$ cat src/rtl/sub_cmp_seq_pkg.sv
// Shared types for the multi-cycle subtract/compare unit: FSM encoding and
// parameter sanity helpers used at elaboration.
package sub_cmp_pkg;

    localparam logic [1:0] ST_IDLE = 2'd0;
    localparam logic [1:0] ST_RUN  = 2'd1;
    localparam logic [1:0] ST_DONE = 2'd2;

    typedef enum logic [1:0] {
        IDLE = ST_IDLE,
        RUN  = ST_RUN,
        DONE = ST_DONE
    } state_t;

    function automatic bit chunk_cfg_ok(input int unsigned width, input int unsigned chunk);
        return (chunk != 0) && (width >= chunk) && ((width % chunk) == 0);
    endfunction

    // Chunk index width; kept at least 1 bit so a single-chunk build still elaborates.
    function automatic int unsigned idx_width(input int unsigned nchunk);
        return (nchunk > 1) ? $clog2(nchunk) : 1;
    endfunction

endpackage

$ cat src/rtl/sub_cmp_seq_if.sv
// Operand/result handshake bundle for sub_cmp_seq; master drives operations,
// slave is the compare unit.
interface sub_cmp_seq_if #(
    parameter int unsigned WIDTH = 32
);
    logic             in_valid;
    logic             in_ready;
    logic [WIDTH-1:0] a;
    logic [WIDTH-1:0] b;
    logic             is_signed;
    logic             out_valid;
    logic             out_ready;
    logic [WIDTH-1:0] s;
    logic             cout;
    logic             overflow;
    logic             is_not_equal;
    logic             is_less_than;

    modport master (
        output in_valid, a, b, is_signed, out_ready,
        input  in_ready, out_valid, s, cout, overflow, is_not_equal, is_less_than
    );

    modport slave (
        input  in_valid, a, b, is_signed, out_ready,
        output in_ready, out_valid, s, cout, overflow, is_not_equal, is_less_than
    );

endinterface

$ cat src/rtl/sub_cmp_seq_chunk.sv
// CHUNK-bit combinational adder slice computing a + ~b + cin; also exposes the
// carry into its top bit so the caller can derive signed overflow.
module sub_chunk #(
    parameter int unsigned CHUNK = 8
) (
    input  logic [CHUNK-1:0] i_a,
    input  logic [CHUNK-1:0] i_nb,
    input  logic             i_cin,
    output logic [CHUNK-1:0] o_s,
    output logic             o_cout,
    output logic             o_c_msb
);

    logic [CHUNK:0] w_sum;

    assign w_sum   = {1'b0, i_a} + {1'b0, i_nb} + {{CHUNK{1'b0}}, i_cin};
    assign o_s     = w_sum[CHUNK-1:0];
    assign o_cout  = w_sum[CHUNK];
    // Carry into the top bit recovered from the top sum bit and its operands.
    assign o_c_msb = i_a[CHUNK-1] ^ i_nb[CHUNK-1] ^ w_sum[CHUNK-1];

endmodule

$ cat src/rtl/sub_cmp_seq.sv
// Multi-cycle a-b subtract/compare, CHUNK bits per cycle, LSB chunk first.
// Optional SUB_CMP_SAT_EN: saturate s on overflow/borrow.
module sub_cmp_seq
    import sub_cmp_pkg::*;
#(
    parameter int unsigned WIDTH = 32,
    parameter int unsigned CHUNK = 8
) (
    input  logic          clock,
    input  logic          reset,
    sub_cmp_seq_if.slave  bus
);

    localparam int unsigned NCHUNK = WIDTH / CHUNK;
    localparam int unsigned KW     = idx_width(NCHUNK);
    localparam logic [KW-1:0] LAST_K = KW'(NCHUNK - 1);

    if (!chunk_cfg_ok(WIDTH, CHUNK)) begin : g_cfg_err
        $error("sub_cmp_seq: CHUNK must be nonzero and divide WIDTH");
    end

    state_t           r_state;
    state_t           w_next;
    logic [WIDTH-1:0] r_a;
    logic [WIDTH-1:0] r_nb;
    logic [WIDTH-1:0] r_s;
    logic [WIDTH-1:0] w_s_next;
    logic [KW-1:0]    r_k;
    logic             r_signed;
    logic             r_carry;
    logic             r_nz;
    logic             r_cout;
    logic             r_ovf;
    logic             r_ne;
    logic             r_lt;

    logic [CHUNK-1:0] w_ca;
    logic [CHUNK-1:0] w_cnb;
    logic [CHUNK-1:0] w_sum;
    logic             w_cout;
    logic             w_c_msb;
    logic             w_accept;
    logic             w_last;
    logic             w_sovf;
    logic             w_ovf;
    logic             w_lt;
    logic             w_nz;
    logic             w_in_ready;
    logic             w_out_valid;

    assign w_accept = (r_state == IDLE) && bus.in_valid;
    assign w_last   = (r_state == RUN) && (r_k == LAST_K);

    assign w_ca  = r_a[32'(r_k) * CHUNK +: CHUNK];
    assign w_cnb = r_nb[32'(r_k) * CHUNK +: CHUNK];

    sub_chunk #(.CHUNK(CHUNK)) u_chunk (
        .i_a     (w_ca),
        .i_nb    (w_cnb),
        .i_cin   (r_carry),
        .o_s     (w_sum),
        .o_cout  (w_cout),
        .o_c_msb (w_c_msb)
    );

    // Flags are only meaningful on the last chunk, where the slice sees the MSB.
    assign w_sovf = w_cout ^ w_c_msb;
    assign w_ovf  = r_signed ? w_sovf : ~w_cout;
    assign w_lt   = r_signed ? (w_sum[CHUNK-1] ^ w_sovf) : ~w_cout;
    assign w_nz   = r_nz | (|w_sum);

    always_comb begin
        w_s_next = r_s;
        w_s_next[32'(r_k) * CHUNK +: CHUNK] = w_sum;
`ifdef SUB_CMP_SAT_EN
        // Signed overflow needs opposite operand signs, so a's sign picks the rail.
        if (w_last && w_ovf) begin
            if (!r_signed) begin
                w_s_next = '0;
            end else if (!r_a[WIDTH-1]) begin
                w_s_next = {1'b0, {(WIDTH-1){1'b1}}};
            end else begin
                w_s_next = {1'b1, {(WIDTH-1){1'b0}}};
            end
        end
`endif
    end

    always_ff @(posedge clock or posedge reset) begin
        if (reset) begin
            r_state <= IDLE;
        end else begin
            r_state <= w_next;
        end
    end

    always_comb begin
        w_next = r_state;
        case (r_state)
            IDLE:    if (bus.in_valid)    w_next = RUN;
            RUN:     if (r_k == LAST_K)   w_next = DONE;
            DONE:    if (bus.out_ready)   w_next = IDLE;
            default:                      w_next = IDLE;
        endcase
    end

    always_comb begin
        w_in_ready  = 1'b0;
        w_out_valid = 1'b0;
        case (r_state)
            IDLE:    w_in_ready  = 1'b1;
            DONE:    w_out_valid = 1'b1;
            default: ;
        endcase
    end

    always_ff @(posedge clock or posedge reset) begin
        if (reset) begin
            r_a      <= '0;
            r_nb     <= '0;
            r_s      <= '0;
            r_k      <= '0;
            r_signed <= 1'b0;
            r_carry  <= 1'b0;
            r_nz     <= 1'b0;
            r_cout   <= 1'b0;
            r_ovf    <= 1'b0;
            r_ne     <= 1'b0;
            r_lt     <= 1'b0;
        end else if (w_accept) begin
            r_a      <= bus.a;
            r_nb     <= ~bus.b;
            r_signed <= bus.is_signed;
            r_carry  <= 1'b1;
            r_k      <= '0;
            r_nz     <= 1'b0;
        end else if (r_state == RUN) begin
            r_s     <= w_s_next;
            r_carry <= w_cout;
            r_nz    <= w_nz;
            if (w_last) begin
                r_cout <= w_cout;
                r_ovf  <= w_ovf;
                r_ne   <= w_nz;
                r_lt   <= w_lt;
            end else begin
                r_k <= r_k + KW'(1);
            end
        end
    end

    assign bus.in_ready     = w_in_ready;
    assign bus.out_valid    = w_out_valid;
    assign bus.s            = r_s;
    assign bus.cout         = r_cout;
    assign bus.overflow     = r_ovf;
    assign bus.is_not_equal = r_ne;
    assign bus.is_less_than = r_lt;

endmodule

$ cat src/flat_wrapper.sv
// flat-port wrapper written by rule: the top's interface ports become plain ports
module sub_cmp_seq_flat import sub_cmp_pkg::*;
#(
    parameter int unsigned WIDTH = 32,
    parameter int unsigned CHUNK = 8
)
  (clock, reset, bus_in_valid, bus_a, bus_b, bus_is_signed, bus_out_ready, bus_in_ready, bus_out_valid, bus_s, bus_cout, bus_overflow, bus_is_not_equal, bus_is_less_than);
  sub_cmp_seq_if #(.WIDTH(WIDTH)) bus_i ();
  input  logic clock;
  input  logic reset;
  input wire logic [$bits(bus_i.in_valid)-1:0] bus_in_valid;
  input wire logic [$bits(bus_i.a)-1:0] bus_a;
  input wire logic [$bits(bus_i.b)-1:0] bus_b;
  input wire logic [$bits(bus_i.is_signed)-1:0] bus_is_signed;
  input wire logic [$bits(bus_i.out_ready)-1:0] bus_out_ready;
  output wire logic [$bits(bus_i.in_ready)-1:0] bus_in_ready;
  output wire logic [$bits(bus_i.out_valid)-1:0] bus_out_valid;
  output wire logic [$bits(bus_i.s)-1:0] bus_s;
  output wire logic [$bits(bus_i.cout)-1:0] bus_cout;
  output wire logic [$bits(bus_i.overflow)-1:0] bus_overflow;
  output wire logic [$bits(bus_i.is_not_equal)-1:0] bus_is_not_equal;
  output wire logic [$bits(bus_i.is_less_than)-1:0] bus_is_less_than;
  assign bus_i.in_valid = bus_in_valid;
  assign bus_i.a = bus_a;
  assign bus_i.b = bus_b;
  assign bus_i.is_signed = bus_is_signed;
  assign bus_i.out_ready = bus_out_ready;
  assign bus_in_ready = bus_i.in_ready;
  assign bus_out_valid = bus_i.out_valid;
  assign bus_s = bus_i.s;
  assign bus_cout = bus_i.cout;
  assign bus_overflow = bus_i.overflow;
  assign bus_is_not_equal = bus_i.is_not_equal;
  assign bus_is_less_than = bus_i.is_less_than;
  sub_cmp_seq #(.WIDTH(WIDTH), .CHUNK(CHUNK)) u_core (.clock(clock), .reset(reset), .bus(bus_i));
endmodule
$ cat config.mk
export PLATFORM = asap7
export DESIGN_NAME = sub_cmp_seq_flat
export DESIGN_NICKNAME = d
export VERILOG_FILES = /design/src/rtl/sub_cmp_seq_pkg.sv /design/src/rtl/sub_cmp_seq_if.sv /design/src/rtl/sub_cmp_seq_chunk.sv /design/src/rtl/sub_cmp_seq.sv /design/src/flat_wrapper.sv
export SDC_FILE = /design/constraint.sdc
export NUM_CORES = 1
export LEC_CHECK = 0
export BUFFER_PORTS_ARGS = -buffer_cell BUFx2_ASAP7_75t_R
export CAP_MARGIN = 20
export CORE_MARGIN = 1.2
export CORE_UTILIZATION = 45
export CORNER = TC
export DETAILED_ROUTE_END_ITERATION = 10
export PLACE_DENSITY = 0.78
export SYNTH_ARGS = -nofsm -noshare
export SYNTH_HDL_FRONTEND = slang
export SYNTH_SLANG_ARGS = --single-unit
$ cat constraint.sdc
# times in ps, capacitances in fF
create_clock -name clock -period 1583 [get_ports clock]
set_clock_uncertainty 15 [all_clocks]
set_input_delay 237.45 -clock clock [delete_from_list [all_inputs] [get_ports clock]]
set_output_delay 237.45 -clock clock [all_outputs]
set_load 1 [all_outputs]
== Yosys cells after proc, flatten, opt, wreduce, memory -nomap -nowiden ==
Cells that the tools add are included.
W data, S select, Z words.

* $add $sub $neg: 4
* Reductions and logical operators: 9
* Shift-type cells: 4
* Muxes and demuxes: 16
* Bitwise logic cells: 8
* Equality and inequality tests: 7

{| class="wikitable"
|+ Operator list
! cell !! count
|-
| $shiftx A32 B6 Y8 || 2
|-
| $neg A5 Y34 || 1
|-
| $shift A8 B34 Y32 const A || 1
|-
| $shiftx A8 B34 Y32 || 1
|-
| $bwmux W32 || 1
|-
| $not A32 Y32 || 1
|-
| $mux W2 || 6
|-
| $add A8 B8 Y9 || 1
|-
| $add A9 B1 Y9 || 1
|-
| $mux W1 || 8
|-
| $reduce_or A8 Y1 || 1
|-
| $ne A2 B2 Y1 const B || 3
|-
| $pmux W2 S3 || 1
|-
| $reduce_and A3 Y1 || 2
|-
| $eq A2 B2 Y1 const B || 2
|-
| $reduce_and A2 Y1 || 2
|-
| $xor A1 B1 Y1 || 4
|-
| $add A2 B1 Y2 const B || 1
|-
| $eq A2 B1 Y1 const B || 1
|-
| $logic_and A1 B1 Y1 || 2
|-
| $logic_not A2 Y1 || 1
|-
| $ne A2 B1 Y1 const B || 1
|-
| $not A1 Y1 || 2
|-
| $reduce_bool A2 Y1 || 1
|-
| $or A1 B1 Y1 || 1
|}

* Word-level logic and storage cells: 60
* Input port bits: 69
* Output and inout bits: 38
* Bits in registers: 107

== Longest topological paths before layout ==
Gate-level depths: netlist of run 1.

* Depth after elaboration: 7
* Depth in mapped cells: 16
* Mapped depth without buffers: 13

== By module ==
From an unflattened synthesis of run 1, not the netlist that was laid out.

* Cell total of the unflattened synthesis: 566
* Area, all modules: 83.645 µm²

{| class="wikitable"
|+ Modules (own cells, without submodules)
! module !! instances !! seq. area each (µm²) !! area each (µm²) !! cells an instance
|-
| sub_cmp_seq || 1 || 40.562 || 78.061 || 519
|-
| sub_chunk || 1 || 0.000 || 5.584 || 47
|}

== Worst setup path before layout of run 1 ==
Ideal clock, no wire load.

* Path kind: flip-flop to flip-flop
* Start: register u_core.r_k[1]
* End: register u_core.r_nz
* Data required time: 1559.2 ps
* Library setup time: 8.8 ps
* Arrival time: 539.2 ps
* Buffers on the path: 4
* Slack: 1020.1 ps
* Stages on the path, launching flop included: 16
* Cell sequence: DFFASRHQNx1 BUFx6f BUFx3 BUFx4f BUFx2 AND2x2 AO21x1 OA21x2 FAx1 FAx1 INVx1 FAx1 INVx1 OR4x1 OR5x1 OA31x2

* Cells in the longest elaborated chain, start to end: 7
* Elaborated cells between the ends (all ways): 8

{| class="wikitable"
|+ Ends and longest elaborated chain
! what !! line !! RTL
|-
| start: declaration || sub_cmp_seq.sv:28 || <nowiki>logic [KW-1:0] r_k;</nowiki>
|-
| start signal: assignment || sub_cmp_seq.sv:147 || <nowiki>r_k <= r_k + KW'(1);</nowiki>
|-
| $shiftx A32 B6 Y8 (on tied branches) || sub_cmp_seq.sv:54, sub_cmp_seq.sv:55 ||
|-
| $add A8 B8 Y9 * || sub_cmp_seq_chunk.sv:16 || <nowiki>assign w_sum = {1'b0, i_a} + {1'b0, i_nb} + {{CHUNK{1'b0}}, i_cin};</nowiki>
|-
| $add A9 B1 Y9 * || sub_cmp_seq_chunk.sv:16 ||
|-
| $reduce_or A8 Y1 * || sub_cmp_seq.sv:70 || <nowiki>assign w_nz = r_nz | (|w_sum);</nowiki>
|-
| $or A1 B1 Y1 * || sub_cmp_seq.sv:70 ||
|-
| $mux W1 * || sub_cmp_seq.sv:137 || <nowiki>end else if (r_state == RUN) begin</nowiki>
|-
| $mux W1 * || sub_cmp_seq.sv:130 || <nowiki>end else if (w_accept) begin</nowiki>
|-
| end signal: assignment || sub_cmp_seq.sv:140 || <nowiki>r_nz <= w_nz;</nowiki>
|-
| end: declaration || sub_cmp_seq.sv:31 || <nowiki>logic r_nz;</nowiki>
|}

Every way passes the cells marked *; elsewhere a longest branch is shown, timed or not. The select of a mux whose other input is x is not followed.
A chain may end at the register's enable or synchronous reset.

== Final worst setup path of run 1 ==
Same ends and word-level chain as after synthesis.

==> impl_metrics.py, run 1 <==
metrics = {
    "placed_design": {
        "place_inst": 838,
        "gp_congestion": 0.586,
        "hpwl_um": 1260,
        "port_buffers": 106,
        "dp_slack_ps": 949,
    },
    "timing": {
        "final_max_slew_viol_count": 0,
        "setup_viol": 0,
        "final_hold_viol_count": 0,
        "finalWorstSetupSlack_ps": 934,
        "slew_headroom_pct": 29.2,
        "finalCritPeriodShare_pct": 41.0,
        "max_freq_mhz": 1540,
        "holdWs_ps": 40.0,
        "rsz0062_at_grt": "no",
        "setup_tns_ps": 0,
        "post-route-min-period_ps": 649,
        "tightestPinTransition_ps": 227,
    },
    "worst_setup_path": {
        "crit_arrival_ps": 695,
        "start_kind": "flop",
        "critical_path_class": "flop to flop",
        "cp_data_required_time_ps": 1630,
        "cp_max_fo": 55,
        "endpoint_kind": "flop",
        "reg2reg_depth": 12,
    },
    "logic_synthesis": {
        "synth-seq-cells": 107,
        "syn_inst": 556,
        "synth_area_per_cell_um2": 0.150,
        "yosys_warnings": 1,
        "synth.cell_area_um2": 83.6,
        "synth.yosys.seq_area_share_pct": 48.5,
        "yosysUniqueCellTypes": 38,
    },
    "clocking": {
        "clock_latency_ps": 67,
        "clockBufferDepth": 2,
        "cts_resized": 0,
        "path_clk_slew_ps": 29,
        "ctsHoldBuffers": 0,
        "cts-buffers-inserted": 9,
        "cts_tree": "built",
        "clkSinkCount": 107,
        "htreeDepth": 3,
        "clock-root-buffer": "BUFx4",
        "cts_setup_buffers": 0,
    },
    "final_layout": {
        "area_growth_pct": 17.2,
        "diodes": 0,
        "final_cell_mix": "DFFASRHQNx1 (107), TIEHIx1 (107), BUFx2 (106)",
        "nFillCells": 931,
        "drive_above_1_share_pct": 40.1,
        "final_nets": 823,
        "stdcell_count": 851,
    },
    "outcome": {
        "status": "finished clean",
    },
    "floorplan": {
        "fp.dieH_um": 16.0,
        "die_area_um2": 257,
        "rows": 49,
        "dieWidth_um": 16.0,
        "start_util_pct": 46.6,
        "ios": 107,
        "core_um2": 179,
    },
    "global_routing": {
        "grt_remaining_overflow": 0,
        "grt_max_degree": 83,
        "grt_use_total_pct": 7.95,
        "grt_pass1_vias": 5203,
        "grt_first_pass_wirelength_um": 2670,
    },
    "detailed_routing": {
        "vias": 5515,
        "via_per_inst": 6.48,
        "drt_first_pass_iters": 4,
        "wl_per_cell_um": 1.94,
        "ant_nets": 0,
        "drc": 0,
        "drt-initial-drc-count": 179,
        "drt-total-wl_um": 1650,
    },
    "worst_hold_path": {
        "hp-class": "flop to flop",
        "hold_path_depth": 1,
    },
    "run": {
        "cap_viol_max_count": 0,
    },
}
[synthesized netlist by cell type]
| library cell | number | area (um^2) |
|---|---|---|
| OR5x1 | 2 | 0.233 |
| AND2x2 | 35 | 3.06 |
| NOR3x1 | 1 | 0.160 |
| BUFx3 | 1 | 0.0875 |
| NAND2x1 | 73 | 6.39 |
| NOR2x2 | 4 | 0.583 |
| OR3x1 | 3 | 0.262 |
| AO211x2 | 8 | 1.87 |
| INVx1 | 69 | 3.02 |
| XOR2x2 | 2 | 0.321 |
| BUFx12f | 2 | 0.525 |
| AOI21x1 | 26 | 3.03 |
| MAJx2 | 2 | 0.262 |
| AND4x1 | 1 | 0.102 |
| NOR2x1 | 9 | 0.787 |
| INVx5 | 1 | 0.102 |
| BUFx6f | 1 | 0.146 |
| AO31x2 | 1 | 0.233 |
| OA211x2 | 19 | 2.22 |
| TIEHIx1 | 1 | 0.0437 |
| OAI21x1 | 3 | 0.350 |
| XNOR2x1 | 5 | 0.875 |
| AO22x1 | 1 | 0.131 |
| FAx1 | 3 | 0.612 |
| OA21x2 | 79 | 8.06 |
| AO21x1 | 33 | 2.89 |
| BUFx2 | 27 | 1.97 |
| OR4x1 | 1 | 0.102 |
| OAI22x1 | 1 | 0.146 |
| AOI221x1 | 1 | 0.204 |
| OR2x2 | 14 | 1.22 |
| BUFx4f | 1 | 0.117 |
| DFFASRHQNx1 | 107 | 40.6 |
| AO32x1 | 2 | 0.233 |
| AND3x1 | 4 | 0.350 |
| AND2x4 | 5 | 0.729 |
| OA31x2 | 5 | 1.09 |
| XNOR2x2 | 3 | 0.481 |
[per-stage QoR]
| step | area (um^2) | utilization (%) |
|---|---|---|
| after floorplan | 88.2 | - |
| after global routing | 98.0 | 54.6 |
| final | 98.0 | 54.6 |
| after detailed placement | 96.4 | 53.7 |
| after CTS | 98.0 | 54.6 |
| after global placement | 96.4 | 53.7 |
[logic make-up after synthesis]
logic type | synth area share, %
AO/OA/AOI/OAI | 24.5
AND/OR/NAND/NOR | 16.7
flip-flops | 48.5
buffers and inverters | 7.14
XOR/XNOR | 2.01
adder cells (fa/ha/maj) | 1.05
other | 0.0523
[registers in the layout (all words and copies together), names as in the netlist, 2 cells and up]
name	cells
u_core.bus.s	32
u_core.r_a	32
u_core.r_nb	32
u_core.r_k	2
u_core.r_state	2
[critical path, cell delays in order (launching register included)]
cell	delay (ps)
DFFASRHQNx1	96
BUFx3	79
INVx5	57
AO21x1	34
OA21x2	28
FAx1	31
FAx1	37
INVx1	23
FAx1	66
INVx1	30
OR4x1	44
OR5x1	51
OA31x2	26
[metal layers]
metal	wire, um	up-vias	global-route usage (%)
M1	-	2076	-
M2	614	3034	17.9
M3	787	351	15.4
M4	175	54	2.74
M5	73	0	2.90
M6	0	0	0
M7	0	-	0
[path summary, 6_finish.rpt]
| path | endpoint | slack (ps) | from |
|---|---|---|---|
| max | u_core.r_nz$_DFFE_PP0P_ | 934 | u_core.r_k[1]$_DFFE_PP0P_ |
| min | u_core.r_nb[8]$_DFFE_PP0P_ | 40 | u_core.r_nb[8]$_DFFE_PP0P_ |
| max reg2reg | u_core.r_nz$_DFFE_PP0P_ | 934 | u_core.r_k[1]$_DFFE_PP0P_ |
| min reg2reg | u_core.r_nb[8]$_DFFE_PP0P_ | 40 | u_core.r_nb[8]$_DFFE_PP0P_ |
| max in group asynchronous | u_core.bus.s[28]$_DFFE_PP0P_ | 1210 | reset |
| min in group asynchronous | u_core.r_nb[16]$_DFFE_PP0P_ | 177 | reset |
[area by class of cell]
type	instances	area (um^2)	share of cell area, %
clock buffers	12	1.50	1.53
clock inverters	1	0.0875	0.0893
inverters	70	3.15	3.21
multi-input cells	346	37.0	37.8
flip-flops and latches	107	40.6	41.4
well taps	98	2.86	2.92
tie cells	107	4.68	4.78
repair buffers	110	8.14	8.30
Power of run 1 is not shown: default switching activity piles up to over one toggle a cycle in this logic, so the estimate is an artifact.
==> inputs of run 2 (changes only) <==
--- a/config.mk
+++ b/config.mk
@@ -5,6 +5,7 @@
 export SDC_FILE = /design/constraint.sdc
 export NUM_CORES = 1
 export LEC_CHECK = 0
+export ABC_AREA = 1
 export BUFFER_PORTS_ARGS = -buffer_cell BUFx2_ASAP7_75t_R
 export CAP_MARGIN = 20
 export CORE_MARGIN = 1.2
==> constraint.sdc (replaced) <==
# times in ps, capacitances in fF
create_clock -name clock -period 600 [get_ports clock]
set_clock_uncertainty 15 [all_clocks]
set_input_delay 90 -clock clock [delete_from_list [all_inputs] [get_ports clock]]
set_output_delay 90 -clock clock [all_outputs]
set_load 1 [all_outputs]
==> run 2 against run 1 <==
  * Die area grew 2.1%
  * Clock-buffer cell count shrank 1
  * Critical path depth grew 4
  * Non-clock buffer count grew 3
  * Synthesized cell count grew 9.2%
  * Via count grew 1.5%
  * Core utilization shrank 0.36 points
  * Register-to-register slack lost 910 ps
  * Highest routed layer unchanged
  * Wire length shrank 1.6%
  * Largest cell class unchanged
  * Area after synthesis grew 2.5%
==> impl_metrics.py, run 2 <==
metrics = {
    "floorplan": {
        "fp.dieH_um": 16.2,
        "rows": 50,
        "dieWidth_um": 16.2,
        "ios": 107,
        "core_um2": 185,
        "start_util_pct": 46.3,
        "die_area_um2": 262,
    },
    "timing": {
        "tightestPinTransition_ps": 245,
        "setup_viol": 0,
        "slew_headroom_pct": 23.4,
        "max_freq_mhz": 1730,
        "final_max_slew_viol_count": 0,
        "post-route-min-period_ps": 579,
        "final_hold_viol_count": 0,
        "finalCritPeriodShare_pct": 96.5,
    },
    "detailed_routing": {
        "vias": 5599,
        "drt-total-wl_um": 1630,
        "via_per_inst": 6.13,
        "drc": 0,
        "ant_nets": 0,
        "drt_first_pass_iters": 4,
        "drt-initial-drc-count": 184,
        "wl_per_cell_um": 1.78,
    },
    "global_routing": {
        "grt_remaining_overflow": 0,
        "grt_max_degree": 96,
        "grt_use_total_pct": 7.76,
        "grt_pass1_vias": 5276,
        "grt_first_pass_wirelength_um": 2650,
    },
    "logic_synthesis": {
        "yosys.area.top_type": "DFFASRHQNx1",
        "yosys_warnings": 1,
        "yosysUniqueCellTypes": 36,
        "ys_async_sr_fraction_pct": 100,
        "synth.cell_area_um2": 85.7,
        "synth_area_per_cell_um2": 0.141,
        "synthTopCellsByArea": "DFFASRHQNx1 (47%), NOR2x1 (10%), AO21x1 (8.1%), OAI21x1 (6.7%), INVx1 (4.4%)",
        "syn_inst": 607,
        "synth.yosys.seq_area_share_pct": 47.3,
        "synth_flop_cell": "DFFASRHQNx1",
        "synth.most_common_cell": "DFFASRHQNx1",
        "synth_top_cell_area_share_pct": 47.3,
        "synth-seq-cells": 107,
        "ys_top_cells_by_count": "DFFASRHQNx1 (107), NOR2x1 (99), INVx1 (86)",
    },
    "clocking": {
        "cts-buffers-inserted": 9,
        "cts_resized": 0,
        "clkSinkCount": 107,
        "cts_tree": "built",
        "clockBufferDepth": 2,
        "htreeDepth": 3,
        "clock-root-buffer": "BUFx4",
        "cts_setup_buffers": 0,
        "path_clk_slew_ps": 31,
        "ctsHoldBuffers": 0,
        "clock_latency_ps": 68,
    },
    "worst_setup_path": {
        "crit_arrival_ps": 613,
        "crit_top_cell": "FAx1",
        "cp_data_required_time_ps": 634,
        "crit_chain": "BUFx6f, INVx11, NOR2x2, AO22x1, AOI221x1, FAx1, FAx1, INVx1, FAx1, INVx1, MAJx2, AOI21x1, XNOR2x2, OAI21x1, OAI21x1, NAND2x2",
        "critPathLaunch": "u_core.r_k[0]$_DFFE_PP0P_",
        "cp_slowest_stage_delay_ps": 65,
        "cp_max_fo": 25,
        "r2r_slack_ps": 21,
        "endpoint_kind": "flop",
        "start_kind": "flop",
        "critical_path_class": "flop to flop",
        "slowest_stage": "DFFASRHQNx1",
        "timing.rr.start": "u_core.r_k[0]$_DFFE_PP0P_",
    },
    "final_layout": {
        "diodes": 0,
        "drive_above_1_share_pct": 23.7,
        "final_nets": 880,
        "area_growth_pct": 17.3,
        "final_util_pct": 54.3,
        "final_cell_mix": "DFFASRHQNx1 (107), TIEHIx1 (107), BUFx2 (106)",
    },
    "placed_design": {
        "gp_congestion": 0.555,
        "hpwl_um": 1270,
        "port_buffers": 106,
    },
    "run": {
        "cap_viol_max_count": 0,
    },
    "worst_hold_path": {
        "min_from": "bus_b[6]",
        "hp-class": "primary input to flop",
    },
    "outcome": {
        "status": "finished clean",
    },
}
run 2: worst paths after layout:
path / to / depth (start not counted)
min in group asynchronous: u_core.r_nb[16]$_DFFE_PP0P_ / 2
max in group asynchronous: u_core.r_nb[19]$_DFFE_PP0P_ / 3
min reg2reg: u_core.bus.cout$_DFFE_PP0P_ / 1
max: u_core.bus.is_not_equal$_DFFE_PP0P_ / 16
max reg2reg: u_core.bus.is_not_equal$_DFFE_PP0P_ / 16
min: u_core.r_nb[6]$_DFFE_PP0P_ / 2
run 2: cell type report:
| type | count | area [um^2] |
|---|---|---|
| tie | 107 | 4.68 |
| fill | 986 | 84.7 |
| clock buffer | 11 | 1.30 |
| sequential | 107 | 40.6 |
| tap | 100 | 2.92 |
| clock inverter | 5 | 0.423 |
| multi-input combinational | 379 | 37.8 |
| inverter | 91 | 4.24 |
| timing repair buffer | 113 | 8.51 |
run 2: cells by family after synthesis:
| family | Yosys count | synth area share [%] |
|---|---|---|
| AOI/OAI and AO/OA | 184 | 22.3 |
| xor gates and xnor gates | 6 | 1.12 |
| adders and majority gates | 4 | 0.868 |
| buffers and inverters | 120 | 8.42 |
| DFF | 107 | 47.3 |
| other | 1 | 0.0511 |
| and+or+nand+nor | 185 | 19.9 |
run 2: layer usage:
metal | wire length [um] | track usage, %
M3 | 772 | 14.5
M4 | 152 | 2.55
M7 | 0 | 0
M6 | 0 | 0
M2 | 643 | 18.8
M5 | 56 | 2.43
run 2: critical path: cells and delay by family, from the launching register on:
kind | cells | cell delay [ps]
buffers and inverters | 4 | 117
DFF | 1 | 65
and+or+nand+nor | 2 | 41
adders and majority gates | 4 | 150
xor gates and xnor gates | 1 | 49
AOI/OAI and AO/OA | 5 | 107
run 2: stage by stage:
stage               hold WS, ps  cell area, um^2  TNS [ps]  setup WS (ps)  cells
floorplan                  39.9             90.3         0           63.2    713
finish                     11.2              100         0           21.0    913
detailed placement         42.6             98.6         0           14.0    895
CTS                        8.44              100         0           12.2    911
global route               5.43              100     -3.52          -1.78    913
global placement           42.1             98.6         0           23.2    895
Power of run 2 is left out for the same reason.
